===== config.mk =====
export PLATFORM = ihp-sg13g2
export DESIGN_NAME = gray_code_conv
export DESIGN_NICKNAME = d
export VERILOG_FILES = /design/src/rtl/gray_code_conv.sv
export SDC_FILE = /design/constraint.sdc
export NUM_CORES = 1
export LEC_CHECK = 0
export BUFFER_PORTS_ARGS = -buffer_cell sg13g2_buf_2
export CAP_MARGIN = 25
export CORE_ASPECT_RATIO = 0.8
export CORE_MARGIN = 35
export CORE_UTILIZATION = 48
export CTS_CLUSTER_DIAMETER = 100
export DETAILED_ROUTE_END_ITERATION = 12
export PLACE_DENSITY = 0.78
export REMOVE_ABC_BUFFERS = 1
export SETUP_SLACK_MARGIN = 0.2
export SLEW_MARGIN = 5
export SYNTH_ARGS = -nofsm -noshare
export SYNTH_HDL_FRONTEND = slang
export SYNTH_SLANG_ARGS = --single-unit

===== constraint.sdc =====
create_clock -name clk -period 1.2 [get_ports clk]
set_input_delay 0.06 -clock clk [delete_from_list [all_inputs] [get_ports clk]]
set_output_delay 0.06 -clock clk [all_outputs]
set_load 0.02 [all_outputs]

===== src/rtl/gray_code_conv.sv =====
// Streaming Gray<->binary converter with a single registered output stage and a saturating transfer counter.
// Optional Gray-adjacency checker enabled by defining GRAY_ADJ_CHECK_EN; adj_err is tied 0 otherwise.
//   state | meaning
//   EMPTY | output register holds nothing, out_valid=0
//   FULL  | output register holds a result, out_valid=1
module gray_code_conv #(
  parameter int WIDTH = 8,
  parameter int CNT_W = 16
) (
  input  logic             clk,
  input  logic             rst_n,
  input  logic             in_valid,
  output logic             in_ready,
  input  logic             in_mode,
  input  logic [WIDTH-1:0] in_data,
  output logic             out_valid,
  input  logic             out_ready,
  output logic             out_mode,
  output logic [WIDTH-1:0] out_data,
  output logic [CNT_W-1:0] conv_count,
  input  logic             clr_count,
  output logic             adj_err
);

  typedef enum logic {EMPTY = 1'b0, FULL = 1'b1} state_t;

  localparam logic [CNT_W-1:0] CNT_ONE = {{(CNT_W-1){1'b0}}, 1'b1};
  localparam logic [CNT_W-1:0] CNT_MAX = {CNT_W{1'b1}};

  state_t           state_q, state_d;
  logic [WIDTH-1:0] data_q, data_d;
  logic             mode_q, mode_d;
  logic [CNT_W-1:0] count_q, count_d;
  logic             in_xfer, out_xfer;
  logic [WIDTH-1:0] conv_res;

  function automatic logic [WIDTH-1:0] gray2bin(input logic [WIDTH-1:0] g);
    logic [WIDTH-1:0] b;
    b[WIDTH-1] = g[WIDTH-1];
    for (int i = WIDTH-2; i >= 0; i--) b[i] = b[i+1] ^ g[i];
    return b;
  endfunction

  function automatic logic [WIDTH-1:0] bin2gray(input logic [WIDTH-1:0] b);
    return b ^ (b >> 1);
  endfunction

  assign out_valid  = (state_q == FULL);
  assign in_ready   = !out_valid || out_ready;
  assign in_xfer    = in_valid && in_ready;
  assign out_xfer   = out_valid && out_ready;
  assign conv_res   = in_mode ? bin2gray(in_data) : gray2bin(in_data);
  assign out_data   = data_q;
  assign out_mode   = mode_q;
  assign conv_count = count_q;

  always_comb begin
    state_d = state_q;
    data_d  = data_q;
    mode_d  = mode_q;
    case (state_q)
      EMPTY: begin
        if (in_xfer) begin
          state_d = FULL;
          data_d  = conv_res;
          mode_d  = in_mode;
        end
      end
      FULL: begin
        if (in_xfer) begin
          data_d = conv_res;
          mode_d = in_mode;
        end else if (out_xfer) begin
          state_d = EMPTY;
        end
      end
      default: state_d = EMPTY;
    endcase
  end

  // Clear wins over a same-cycle transfer.
  always_comb begin
    count_d = count_q;
    if (clr_count)
      count_d = '0;
    else if (in_xfer && (count_q != CNT_MAX))
      count_d = count_q + CNT_ONE;
  end

  always_ff @(posedge clk or negedge rst_n) begin
    if (!rst_n) begin
      state_q <= EMPTY;
      data_q  <= '0;
      mode_q  <= 1'b0;
      count_q <= '0;
    end else begin
      state_q <= state_d;
      data_q  <= data_d;
      mode_q  <= mode_d;
      count_q <= count_d;
    end
  end

`ifdef GRAY_ADJ_CHECK_EN
  logic [WIDTH-1:0] prev_q, prev_d;
  logic             have_prev_q, have_prev_d;
  logic             adj_err_q, adj_err_d;
  logic [WIDTH-1:0] gray_word;

  // The Gray side of a transfer is the input in mode 0 and the result in mode 1.
  assign gray_word = in_mode ? conv_res : in_data;

  always_comb begin
    prev_d      = prev_q;
    have_prev_d = have_prev_q;
    adj_err_d   = adj_err_q;
    if (clr_count) begin
      prev_d      = '0;
      have_prev_d = 1'b0;
      adj_err_d   = 1'b0;
    end else if (in_xfer) begin
      if (have_prev_q && ($countones(prev_q ^ gray_word) != 1))
        adj_err_d = 1'b1;
      prev_d      = gray_word;
      have_prev_d = 1'b1;
    end
  end

  always_ff @(posedge clk or negedge rst_n) begin
    if (!rst_n) begin
      prev_q      <= '0;
      have_prev_q <= 1'b0;
      adj_err_q   <= 1'b0;
    end else begin
      prev_q      <= prev_d;
      have_prev_q <= have_prev_d;
      adj_err_q   <= adj_err_d;
    end
  end

  assign adj_err = adj_err_q;
`else
  assign adj_err = 1'b0;
`endif

endmodule


---- Yosys cells after proc, flatten, opt, wreduce, memory -nomap -nowiden ----
Cells that the tools add are included.
storage, ports and cells
  flip-flop bits (word level) ............. 26
  latch bits .............................. 0
  bits in writable memories ............... 0
  bits in read-only memories .............. 0
  input bits .............................. 14
  output and inout port bits .............. 28
  word-level logic and storage cells ...... 30
  memories kept ........................... 0
operators by class
  add/subtract/negate cells ............... 1
  $mul .................................... 0
  divide/modulo/power cells ............... 0
  order comparisons ....................... 0
  equality and inequality tests ........... 1
  shift operators ......................... 0
  muxes and demuxes ....................... 9
  bitwise gates (word level) .............. 9
  reduce and logical (&&, ||, !) cells .... 6
operator list
  kind                                            number
  2-to-1 mux 16 bit                               2
  adder 16 x 1 -> 16 bit (second input constant)  1
  2-to-1 mux 8 bit                                2
  inequality test 16 bit (second input constant)  1
  XOR 8 x 7 -> 8 bit                              1
  XOR 1 bit                                       7
  2-to-1 mux 1 bit                                4
  logical AND 1 bit                               3
  one-hot mux 1 bit (2 select lines)              1
  nonzero test 2 bit                              1
  logical NOT 1 bit                               1
  logical OR 1 bit                                1
  NOT 1 bit                                       1

---- Logic depth before layout (Yosys ltp) ----
Gate-level depths: netlist of the first run.
  depth after elaboration ................. 9
  depth in mapped cells ................... 7
  gate-level depth less buffers ........... 6

---- Least setup slack after synthesis of the first run ----
Ideal clock, no wire load.
  path kind ............................... register to register
  start ................................... register count_q[0] (netlist: conv_count[0])
  end ..................................... register count_q[14] (netlist: conv_count[14])
  library setup time ...................... 0.117 ns
  arrival time ............................ 1.117 ns
  required time ........................... 1.083 ns
  setup slack ............................. -0.034 ns
  stages on the path, launching flop included .. 7
  path buffers ............................ 1
  clock period less this slack ............ 1.234 ns
  cells stage by stage .................... dfrbpq_1 > nand4_1 > or4_1 > buf_4 > nor3_2 > mux2_1 > and2_1
on the way
  longest elaborated chain between the ends .. 3
  elaborated cells on any way between the ends .. 6
  those cells by class .................... 1 x add/sub; 1 x eq/ne; 2 x mux; 2 x reduce/logical
ends and longest elaborated chain
  element                                                           RTL line  text
  start, declared                                                   33        logic [CNT_W-1:0] count_q, count_d;
  start signal, assigned                                            100       count_q <= count_d;
  adder 16 x 1 -> 16 bit or inequality test 16 bit (tied branches)  87, 86
  2-to-1 mux 16 bit or logical AND 1 bit (tied branches)            86        else if (in_xfer && (count_q != CNT_MAX))
  2-to-1 mux 16 bit or nonzero test 2 bit (tied branches)           -
Several ways; a longest one is shown, not always the timed one. The select of a mux whose other input is x is not followed.
A chain may end at the register's enable or synchronous reset.

---- Worst setup path in the final report of the first run ----
  start ................................... register count_q[7] (netlist: conv_count[7])
  end ..................................... register count_q[7] (netlist: conv_count[7])
Same word-level chain as after synthesis.

==> reports/metrics.yaml, run 1 <==
detailed_routing:
  num_vias: 1291
  postRouteWirelength_mm: 6.18
  drt_iter0_markers: 44
  dr.pass1.iters: 4
  drc_errors: 0
  routed_via_density: 5.76
  postRouteAntennaNets: 0
  wl_per_cell_um: 27.6
synthesis:
  ys.flop_type: "dfrbpq_1"
  yosys_warnings: 1
  syn_avg_cell_area_sq_um: 16.8
  synth_comb_area_leader: "simple AND/OR/NAND/NOR gates"
  yosysTopAreaCell: "dfrbpq_1"
  synth_mux_area_frac: 0.0214
  ys_seq_area_frac: 0.501
  synth_area_sq_um: 2540
  synth_common_cells: "dfrbpq_1, xnor2_1, nor2_1"
  syn-instance-count: 151
  netlist.area_leader.share: 0.501
  synthDistinctLibCells: 24
  yosys.area_share.simple: 0.249
  synth-compound-area-share: 0.0464
  synthXorXnorAreaFrac: 0.143
  synthTopCellsByArea: "dfrbpq_1, xnor2_1, nor2_1"
  ys_ff_latch: 26
  yosysMostFrequentCell: "dfrbpq_1"
worst_hold_path:
  min_path_type: "in2reg"
power_and_ir_drop:
  p_switching_w: 0.000366
  switching_share: 0.194
  p_leak_nw: 116
  power_frac_seq: 0.673
  power_density_nw_per_um2: 573
  total_power_w: 0.00188
  peakVddDrop_mv: 6.96
  combPwrFrac: 0.146
  clockPowerShare: 0.182
  p_int_w: 0.00152
timing:
  period_share: 0.968
  final_max_slew_viol_count: 0
  fin_crit_ns: 1.16
  rsz0062_at_grt: "true"
  max_slew_margin: 0.900
  clock_skew_ns: 0.00306
  fmax_ghz: 0.861
  tns_ns: 0
  finalHoldViolCount: 0
  finalSetupViolations: 0
  worstMarginPinSlew_ns: 0.250
  fanout_violations: 0
  finalHoldWorstSlack_ns: 0.0448
placed_design:
  dp_hpwl_mm: 4.97
  gp_congestion: 0.542
  port_buffers: 40
setup_path:
  crit_required_ns: 1.27
  startpoint_type: "flip-flop"
  worstReg2RegEnd: "conv_count[7]"
  arrival_ns: 1.23
  cp_max_fo: 8
  regToRegStartpoint: "conv_count[7]"
  reg2reg_setup_slack_ns: 0.04
  critPathCaptureType: "flip-flop"
  setup.worst_path.start: "conv_count[7]"
  worstSetupEndpoint: "conv_count[7]"
  crit_type: "reg2reg"
  ff2ff_path_depth: 7
clocking:
  cts.sinks: 26
  htreeDepth: 2
  ctsRootBufferMaster: "buf_4"
  cts_buffers: 5
  path_clk_slew_ns: 0.05
  clock_path_buffers: 2
  cts_tree: "built"
  clock_latency_ns: 0.19
grt:
  overflow: 0
  antenna_found_initial: 0
  track_usage: 0.0394
  grt_pass1_vias: 1324
  grt_pass1_wl_mm: 9.05
  grt_max_degree: 9
finish:
  syn_to_final_growth_pct: 29.4
  diodes: 0
  drive_gt1_frac: 0.304
  final_nets: 238
floorplanning:
  ios: 42
  core-area_sq_um: 4910
  taps: 0
  initial_core_util: 0.518
  die_x_um: 151
  die-area_sq_um: 20400
  placementRows: 16
  dieHeight_um: 135
status:
  status: "finished, final reports clean"
flow_run:
  max_cap_viol_count: 0
==> logic make-up after synthesis <==
| kind of cell | count (synthesis) |
|---|---|
| other | 1 |
| and+or+nand+nor | 70 |
| buffers and inverters | 13 |
| AOI/OAI and AO/OA | 13 |
| DFF | 26 |
| muxes | 3 |
| xor gates and xnor gates | 25 |
==> power by group through the flow <==
stage	clock, W	combinational (W)	sequential [W]
global route	0.000374	0.000301	0.00127
CTS	0.000348	0.000277	0.00127
detailed placement	0	0.000273	0.00128
floorplan	0	0.000101	0.00132
finish	0.000342	0.000274	0.00127
global placement	0	0.000264	0.00128
==> layout by cell type (no fill, tap or decap) <==
master    count
buf_2        45
buf_1        26
dfrbpq_1     24
xnor2_1      21
nor2_1       17
nand2_1      12
inv_1         9
o21ai_1       8
nand3_1       8
nor3_2        6
nand4_1       5
nor4_2        5
buf_4         5
nor2b_1       4
xor2_1        4
a21oi_1       4
or3_1         3
mux2_1        3
nor3_1        3
nor2_2        2
and2_1        2
dfrbpq_2      2
nand2b_1      1
or4_1         1
and2_2        1
a21oi_2       1
tielo         1
buf_8         1
==> layer usage <==
metal,global-route usage,vias up,wire length [um]
Metal5,0,-,0
Metal3,0.0629,14,2690
Metal4,0,0,65
Metal1,-,677,-
Metal2,0.0992,600,3430
==> sequential cells by signal, summed over array words and instances (netlist names) <==
register,count
out_mode,1
out_data,8
out_valid,1
conv_count,16
==> cell type report <==
cell class | instances | area, sq um
multi-input combinational | 111 | 1260
clock inverter | 2 | 10.9
inverter | 7 | 38.1
clock buffer | 5 | 72.6
fill | 256 | 1620
tie | 1 | 7.26
sequential | 26 | 1280
timing repair buffer | 72 | 621
==> critical path: stages, from the launching register on <==
cell	delay, ns
dfrbpq_2	0.21
nand4_1	0.17
buf_1	0.12
nor4_2	0.17
buf_8	0.13
nor4_2	0.05
xnor2_1	0.11
nor2_1	0.08
==> per-stage QoR <==
step / utilization / instances / instance area (sq um) / setup slack, ns
after global placement: 0.615 / 208 / 3020 / 0.0837
final: 0.670 / 224 / 3290 / 0.0385
after detailed placement: 0.615 / 208 / 3020 / -0.0248
after global routing: 0.670 / 224 / 3290 / -0.0324
after floorplan: - / 145 / 2490 / -0.125
after CTS: 0.665 / 222 / 3260 / 0.0396
==> timing repair <==
| action | 4_1_cts | 5_1_grt |
|---|---|---|
| hold buffers | 0 | 0 |
| setup buffers | 7 | 2 |
| pin swaps | 13 | 13 |
| endpoints found under the setup margin | 16 | 19 |
| gates resized for setup | 17 | 5 |
==> worst min path at each step <==
stage,startpoint,end,slack [ns],cells after the start
floorplan,clr_count,conv_count[0],0.12,1
global placement,clr_count,conv_count[10],0.24,2
detailed placement,clr_count,conv_count[10],0.25,2
CTS,clr_count,conv_count[9],0.04,2
global route,clr_count,conv_count[9],0.03,2
finish,clr_count,conv_count[9],0.04,2
Power figures use the tool's default switching activity.
==> run 2: changes to the inputs <==
Settings changed: ABC_AREA from default to 1, HOLD_SLACK_MARGIN from default to 0.12, PLACE_DENSITY 0.78 to 0.85.
==> run 2 against run 1 <==
  * The run now ends with setup timing unresolved
  * Highest routed layer unchanged
  * Largest cell class unchanged
  * Final cell count grew 32%
  * Sequential power is essentially flat
  * Via count grew 32%
  * Clock power grew 2%
  * Hold slack gained 0.14 ns
  * Sequential share of layout area shrank 4.6 points
==> reports/metrics.yaml, run 2 <==
detailed_routing:
  drc_errors: 0
  dr.pass1.iters: 4
  postRouteAntennaNets: 0
  drt_iter0_markers: 67
  routed_via_density: 5.75
  dr.max_layer_used: "Metal4"
  wl_per_cell_um: 25.9
  wl_metal4_um: 582
  postRouteWirelength_mm: 7.67
  metal2_length_mm: 3.91
  num_vias: 1703
  wl_metal3_mm: 3.18
synthesis:
  ys.flop_type: "dfrbpq_1"
  synthTopCellsByArea: "dfrbpq_1, nand2_1, nand3_1"
  yosysMostFrequentCell: "nand2_1"
  yosys_warnings: 1
  syn_avg_cell_area_sq_um: 14.1
  ys_seq_area_frac: 0.485
  synth_common_cells: "nand2_1, dfrbpq_1, inv_1"
  synth_area_sq_um: 2630
  synthXorXnorAreaFrac: 0.0442
  synth_mux_area_frac: 0.0138
  netlist.area_leader.share: 0.485
  synthDistinctLibCells: 21
  yosys.area_share.simple: 0.328
  ys_ff_latch: 26
  synth-compound-area-share: 0.0566
  syn-instance-count: 186
  yosysTopAreaCell: "dfrbpq_1"
  synth_comb_area_leader: "simple AND/OR/NAND/NOR gates"
grt:
  grt_pass1_vias: 1643
  grt_pass1_wl_mm: 10.6
  grt_max_degree: 9
  overflow: 0
  antenna_found_initial: 0
  track_usage: 0.0454
timing:
  clock_skew_ns: 0.00310
  fanout_violations: 0
  setup_ws_ns: -0.500
  finalHoldViolCount: 0
  rsz0062_at_grt: "true"
  finalSetupViolations: 16
  period_share: 1.42
  tns_ns: -7.44
  final_max_slew_viol_count: 0
  fin_crit_ns: 1.70
  fmax_ghz: 0.588
  max_slew_margin: 0.902
  worstMarginPinSlew_ns: 0.247
finish:
  final_nets: 310
  diodes: 0
  final_common_cell: "buf_1"
  largest_reg_flops: 16
  drive_gt1_frac: 0.220
  syn_to_final_growth_pct: 41.7
  final_cells: 296
  final_area_sq_um: 3720
  final.fill_count: 229
  final_cell_mix: "buf_1, buf_2, nand2_1"
flow_run:
  max_cap_viol_count: 0
floorplanning:
  die-area_sq_um: 20800
  die_x_um: 153
  taps: 0
  placementRows: 16
  initial_core_util: 0.526
  dieHeight_um: 136
  core-area_sq_um: 4990
  ios: 42
setup_path:
  critPathCaptureType: "flip-flop"
  arrival_ns: 1.78
  reg2reg_setup_slack_ns: -0.50
  regToRegStartpoint: "conv_count[2]"
  crit_type: "reg2reg"
  startpoint_type: "flip-flop"
  worstReg2RegEnd: "conv_count[2]"
  crit_required_ns: 1.28
  ff2ff_path_depth: 13
  cp_max_fo: 5
clocking:
  htreeDepth: 2
  cts_tree: "built"
  path_clk_slew_ns: 0.05
  ctsRootBufferMaster: "buf_4"
  clock_latency_ns: 0.20
  cts_buffers: 5
  clock_path_buffers: 2
  cts.sinks: 26
placed_design:
  pre_cts_ws_ns: -0.225
  gp_congestion: 0.534
  dp_hpwl_mm: 5.01
  dp.cells: 257
  port_buffers: 40
  post_dp_cell_area_sq_um: 3220
worst_hold_path:
  hold_path_startpoint: "in_mode"
  min_path_type: "in2reg"
  hold_end: "out_data[5]"
  hold_depth: 3
power_and_ir_drop:
  p_leak_nw: 104
  peakVddDrop_mv: 7.84
  power_density_nw_per_um2: 522
status:
  violations: "setup timing"
  status: "finished with violations"
## run 2: cell type report
class                   instances  area [sq um]  area share
multi-input cells             129          1180       0.317
clock buffers                   5          72.6      0.0195
clock inverters                 2          10.9     0.00293
repair buffers                109          1040       0.279
tie cells                       1          7.26     0.00195
flip-flops and latches         26          1280       0.343
inverters                      24           134      0.0361
## run 2: repair_timing
action / CTS / global route
hold endpoints to repair: 11 / 0
setup buffers: 13 / 7
pin swaps: 0 / 7
gates resized for setup: 3 / 11
hold buffers: 13 / 0
setup endpoints to repair: 16 / 20
## run 2: through the flow
stage / power, W / hold slack [ns] / util
after floorplan: 0.00141 / 0.116 / -
after global placement: 0.00155 / 0.226 / 0.645
after detailed placement: 0.00155 / 0.230 / 0.645
after CTS: 0.00192 / 0.128 / 0.729
after global routing: 0.00201 / 0.187 / 0.745
final: 0.00194 / 0.180 / 0.745
## run 2: kinds of logic after synthesis
kind of cell,Yosys count
simple gates,103
buf+inv,30
flops,26
compound gates,16
xor+xnor,8
mux,2
other cells,1
## run 2: report_power, final
group / internal (W) / switching, W
registers: 0.00124 / 0.0000232
logic: 0.000144 / 0.000187
clock network: 0.000159 / 0.000190
## run 2: worst max-delay path, cell delays in order (launching register included)
cell	delay, ns
dfrbpq_2	0.20
inv_2	0.04
nor3_2	0.13
nand4_1	0.15
buf_2	0.13
nor3_2	0.12
nand4_1	0.17
nor3_2	0.11
nand3_1	0.15
nand2_2	0.11
nand2_2	0.08
buf_4	0.10
nand2_1	0.05
nand2_1	0.06
## run 2: how the worst max path moves through the flow
stage | start | endpoint | slack, ns
final | conv_count[2] | conv_count[2] | -0.50
after detailed placement | conv_count[0] | conv_count[6] | -0.23
after global routing | conv_count[0] | conv_count[2] | -0.55
after floorplan | conv_count[0] | conv_count[10] | -0.53
after global placement | conv_count[2] | conv_count[6] | -0.14
after CTS | conv_count[0] | conv_count[6] | -0.24
## run 2: per-layer routing
| layer | vias to the layer above | GRT usage |
|---|---|---|
| Metal1 | 840 | - |
| Metal2 | 784 | 0.113 |
| Metal3 | 79 | 0.0718 |
| Metal4 | 0 | 0.00174 |
| Metal5 | - | 0 |
==> run 3: changes to the inputs <==
Settings changed: PLACE_DENSITY 0.85 to 0.76, SKIP_CTS_REPAIR_TIMING from default to 1.
==> run 3 against run 2 <==
  * The flow still finishes with violations (setup timing)
  * Utilization fell by 4.2 points
  * Die area did not move
  * Clock skew up 0.0014 ns
  * Via count shrank 14%
  * Register-to-register slack improved by 0.23 ns
  * Combinational power down 8.4%
  * Non-clock buffer count shrank 20
  * Critical endpoint unchanged
  * Largest power group unchanged
==> reports/metrics.yaml, run 3 (same netlist as run 2, synthesis figures left out) <==
status:
  status: "finished with violations"
  violations: "setup timing"
detailed_routing:
  drc_errors: 0
  num_vias: 1462
  postRouteWirelength_mm: 6.44
  routed_via_density: 5.30
  metal2_length_mm: 3.70
  wl_metal4_um: 83
  wl_metal3_mm: 2.65
  dr.pass1.iters: 4
  drt_iter0_markers: 83
  postRouteAntennaNets: 0
  wl_per_cell_um: 23.3
finish:
  final_common_cell: "buf_2"
  final_area_sq_um: 3510
  diodes: 0
  drive_gt1_frac: 0.225
  largest_reg_flops: 16
  syn_to_final_growth_pct: 33.7
  final_cell_mix: "buf_2, nand2_1, buf_1"
  post-route-util: 0.703
  final_nets: 290
  final_cells: 276
timing:
  worstMarginPinSlew_ns: 0.233
  setup_ws_ns: -0.269
  clock_skew_ns: 0.00454
  final_max_slew_viol_count: 0
  finalHoldWorstSlack_ns: 0.126
  tns_ns: -3.86
  finalSetupViolations: 16
  rsz0062_at_grt: "true"
  fmax_ghz: 0.681
  max_slew_margin: 0.907
  fin_crit_ns: 1.47
  fanout_violations: 0
  finalHoldViolCount: 0
  period_share: 1.22
floorplanning:
  core-area_sq_um: 4990
  die-area_sq_um: 20800
  placementRows: 16
  taps: 0
  initial_core_util: 0.526
  ios: 42
  die_x_um: 153
  dieHeight_um: 136
power_and_ir_drop:
  p_leak_nw: 112
  power_density_nw_per_um2: 544
  peakVddDrop_mv: 7.09
placed_design:
  gp_congestion: 0.508
  dp_hpwl_mm: 5.18
  dp.cells: 254
  post_dp_cell_area_sq_um: 3200
  port_buffers: 40
setup_path:
  startpoint_type: "flip-flop"
  critPathCaptureType: "flip-flop"
  ff2ff_path_depth: 12
  worstReg2RegEnd: "conv_count[2]"
  setup.worst_path.start: "conv_count[0]"
  crit_type: "reg2reg"
  regToRegStartpoint: "conv_count[0]"
  cp_max_fo: 5
  worstSetupEndpoint: "conv_count[2]"
  crit_required_ns: 1.28
  arrival_ns: 1.55
  reg2reg_setup_slack_ns: -0.27
grt:
  antenna_found_initial: 0
  overflow: 0
  grt_pass1_wl_mm: 9.64
  grt_max_degree: 9
  track_usage: 0.0413
  grt_pass1_vias: 1508
clocking:
  cts_buffers: 5
  path_clk_slew_ns: 0.05
  htreeDepth: 2
  clock_latency_ns: 0.20
  cts_tree: "built"
  cts.sinks: 26
  ctsRootBufferMaster: "buf_4"
  clock_path_buffers: 2
worst_hold_path:
  min_path_type: "in2reg"
flow_run:
  max_cap_viol_count: 0
run 3: cell count changes in the layout (fill, tap and decap cells not counted):
cell	before	now
buf_2	43	44
nand2_2	4	3
buf_8	3	0
a21oi_2	1	0
a21oi_1	7	8
buf_1	49	32
nand2_1	38	39
dlygate4sd3_1	11	10
dlygate4sd2_1	1	0
buf_4	7	8
run 3: worst min path at each step:
stage	startpoint	endpoint	slack (ns)	depth (start not counted)
final	in_data[5]	out_data[5]	0.13	4
after detailed placement	in_valid	out_valid	0.23	2
after CTS	in_valid	out_valid	0.02	2
after global placement	in_valid	out_valid	0.23	2
after global routing	in_data[5]	out_data[5]	0.15	4
after floorplan	clr_count	conv_count[15]	0.12	1
run 3: stage by stage:
stage               setup WS [ns]  power (W)
finish                     -0.269    0.00191
detailed placement         -0.255    0.00155
global placement           -0.152    0.00155
floorplan                  -0.530    0.00141
global route               -0.395    0.00198
CTS                        -0.264    0.00189
run 3: report_power, final:
part	switching, W	total, W	internal [W]
clock network	0.000187	0.000346	0.000159
logic	0.000175	0.000304	0.000129
registers	0.0000206	0.00126	0.00124
total	0.000383	0.00191	0.00153
run 3: metal layers:
metal	vias up	GRT usage	part of all wire
Metal5	-	0	0
Metal4	0	0	0.013
Metal3	24	0.0647	0.41
Metal2	638	0.105	0.57
Metal1	800	-	-
run 3: worst max-delay path, stage by stage (launching register included):
cell and delay (ns):
dfrbpq_1 0.20, nand2_2 0.06, nor3_2 0.08, nand4_1 0.15, nor3_2 0.12, nand4_1 0.15
nor3_2 0.11, nand3_1 0.14, nand2_2 0.08, nand2_2 0.07, buf_4 0.10, nand2_1 0.04
nand2_1 0.05
run 3: cell type report:
class | count | area [sq um]
inverters | 24 | 134
clock inverters | 2 | 10.9
repair buffers | 89 | 838
multi-input cells | 129 | 1170
flip-flops and latches | 26 | 1280
clock buffers | 5 | 72.6
tie cells | 1 | 7.26
fillers | 258 | 1480
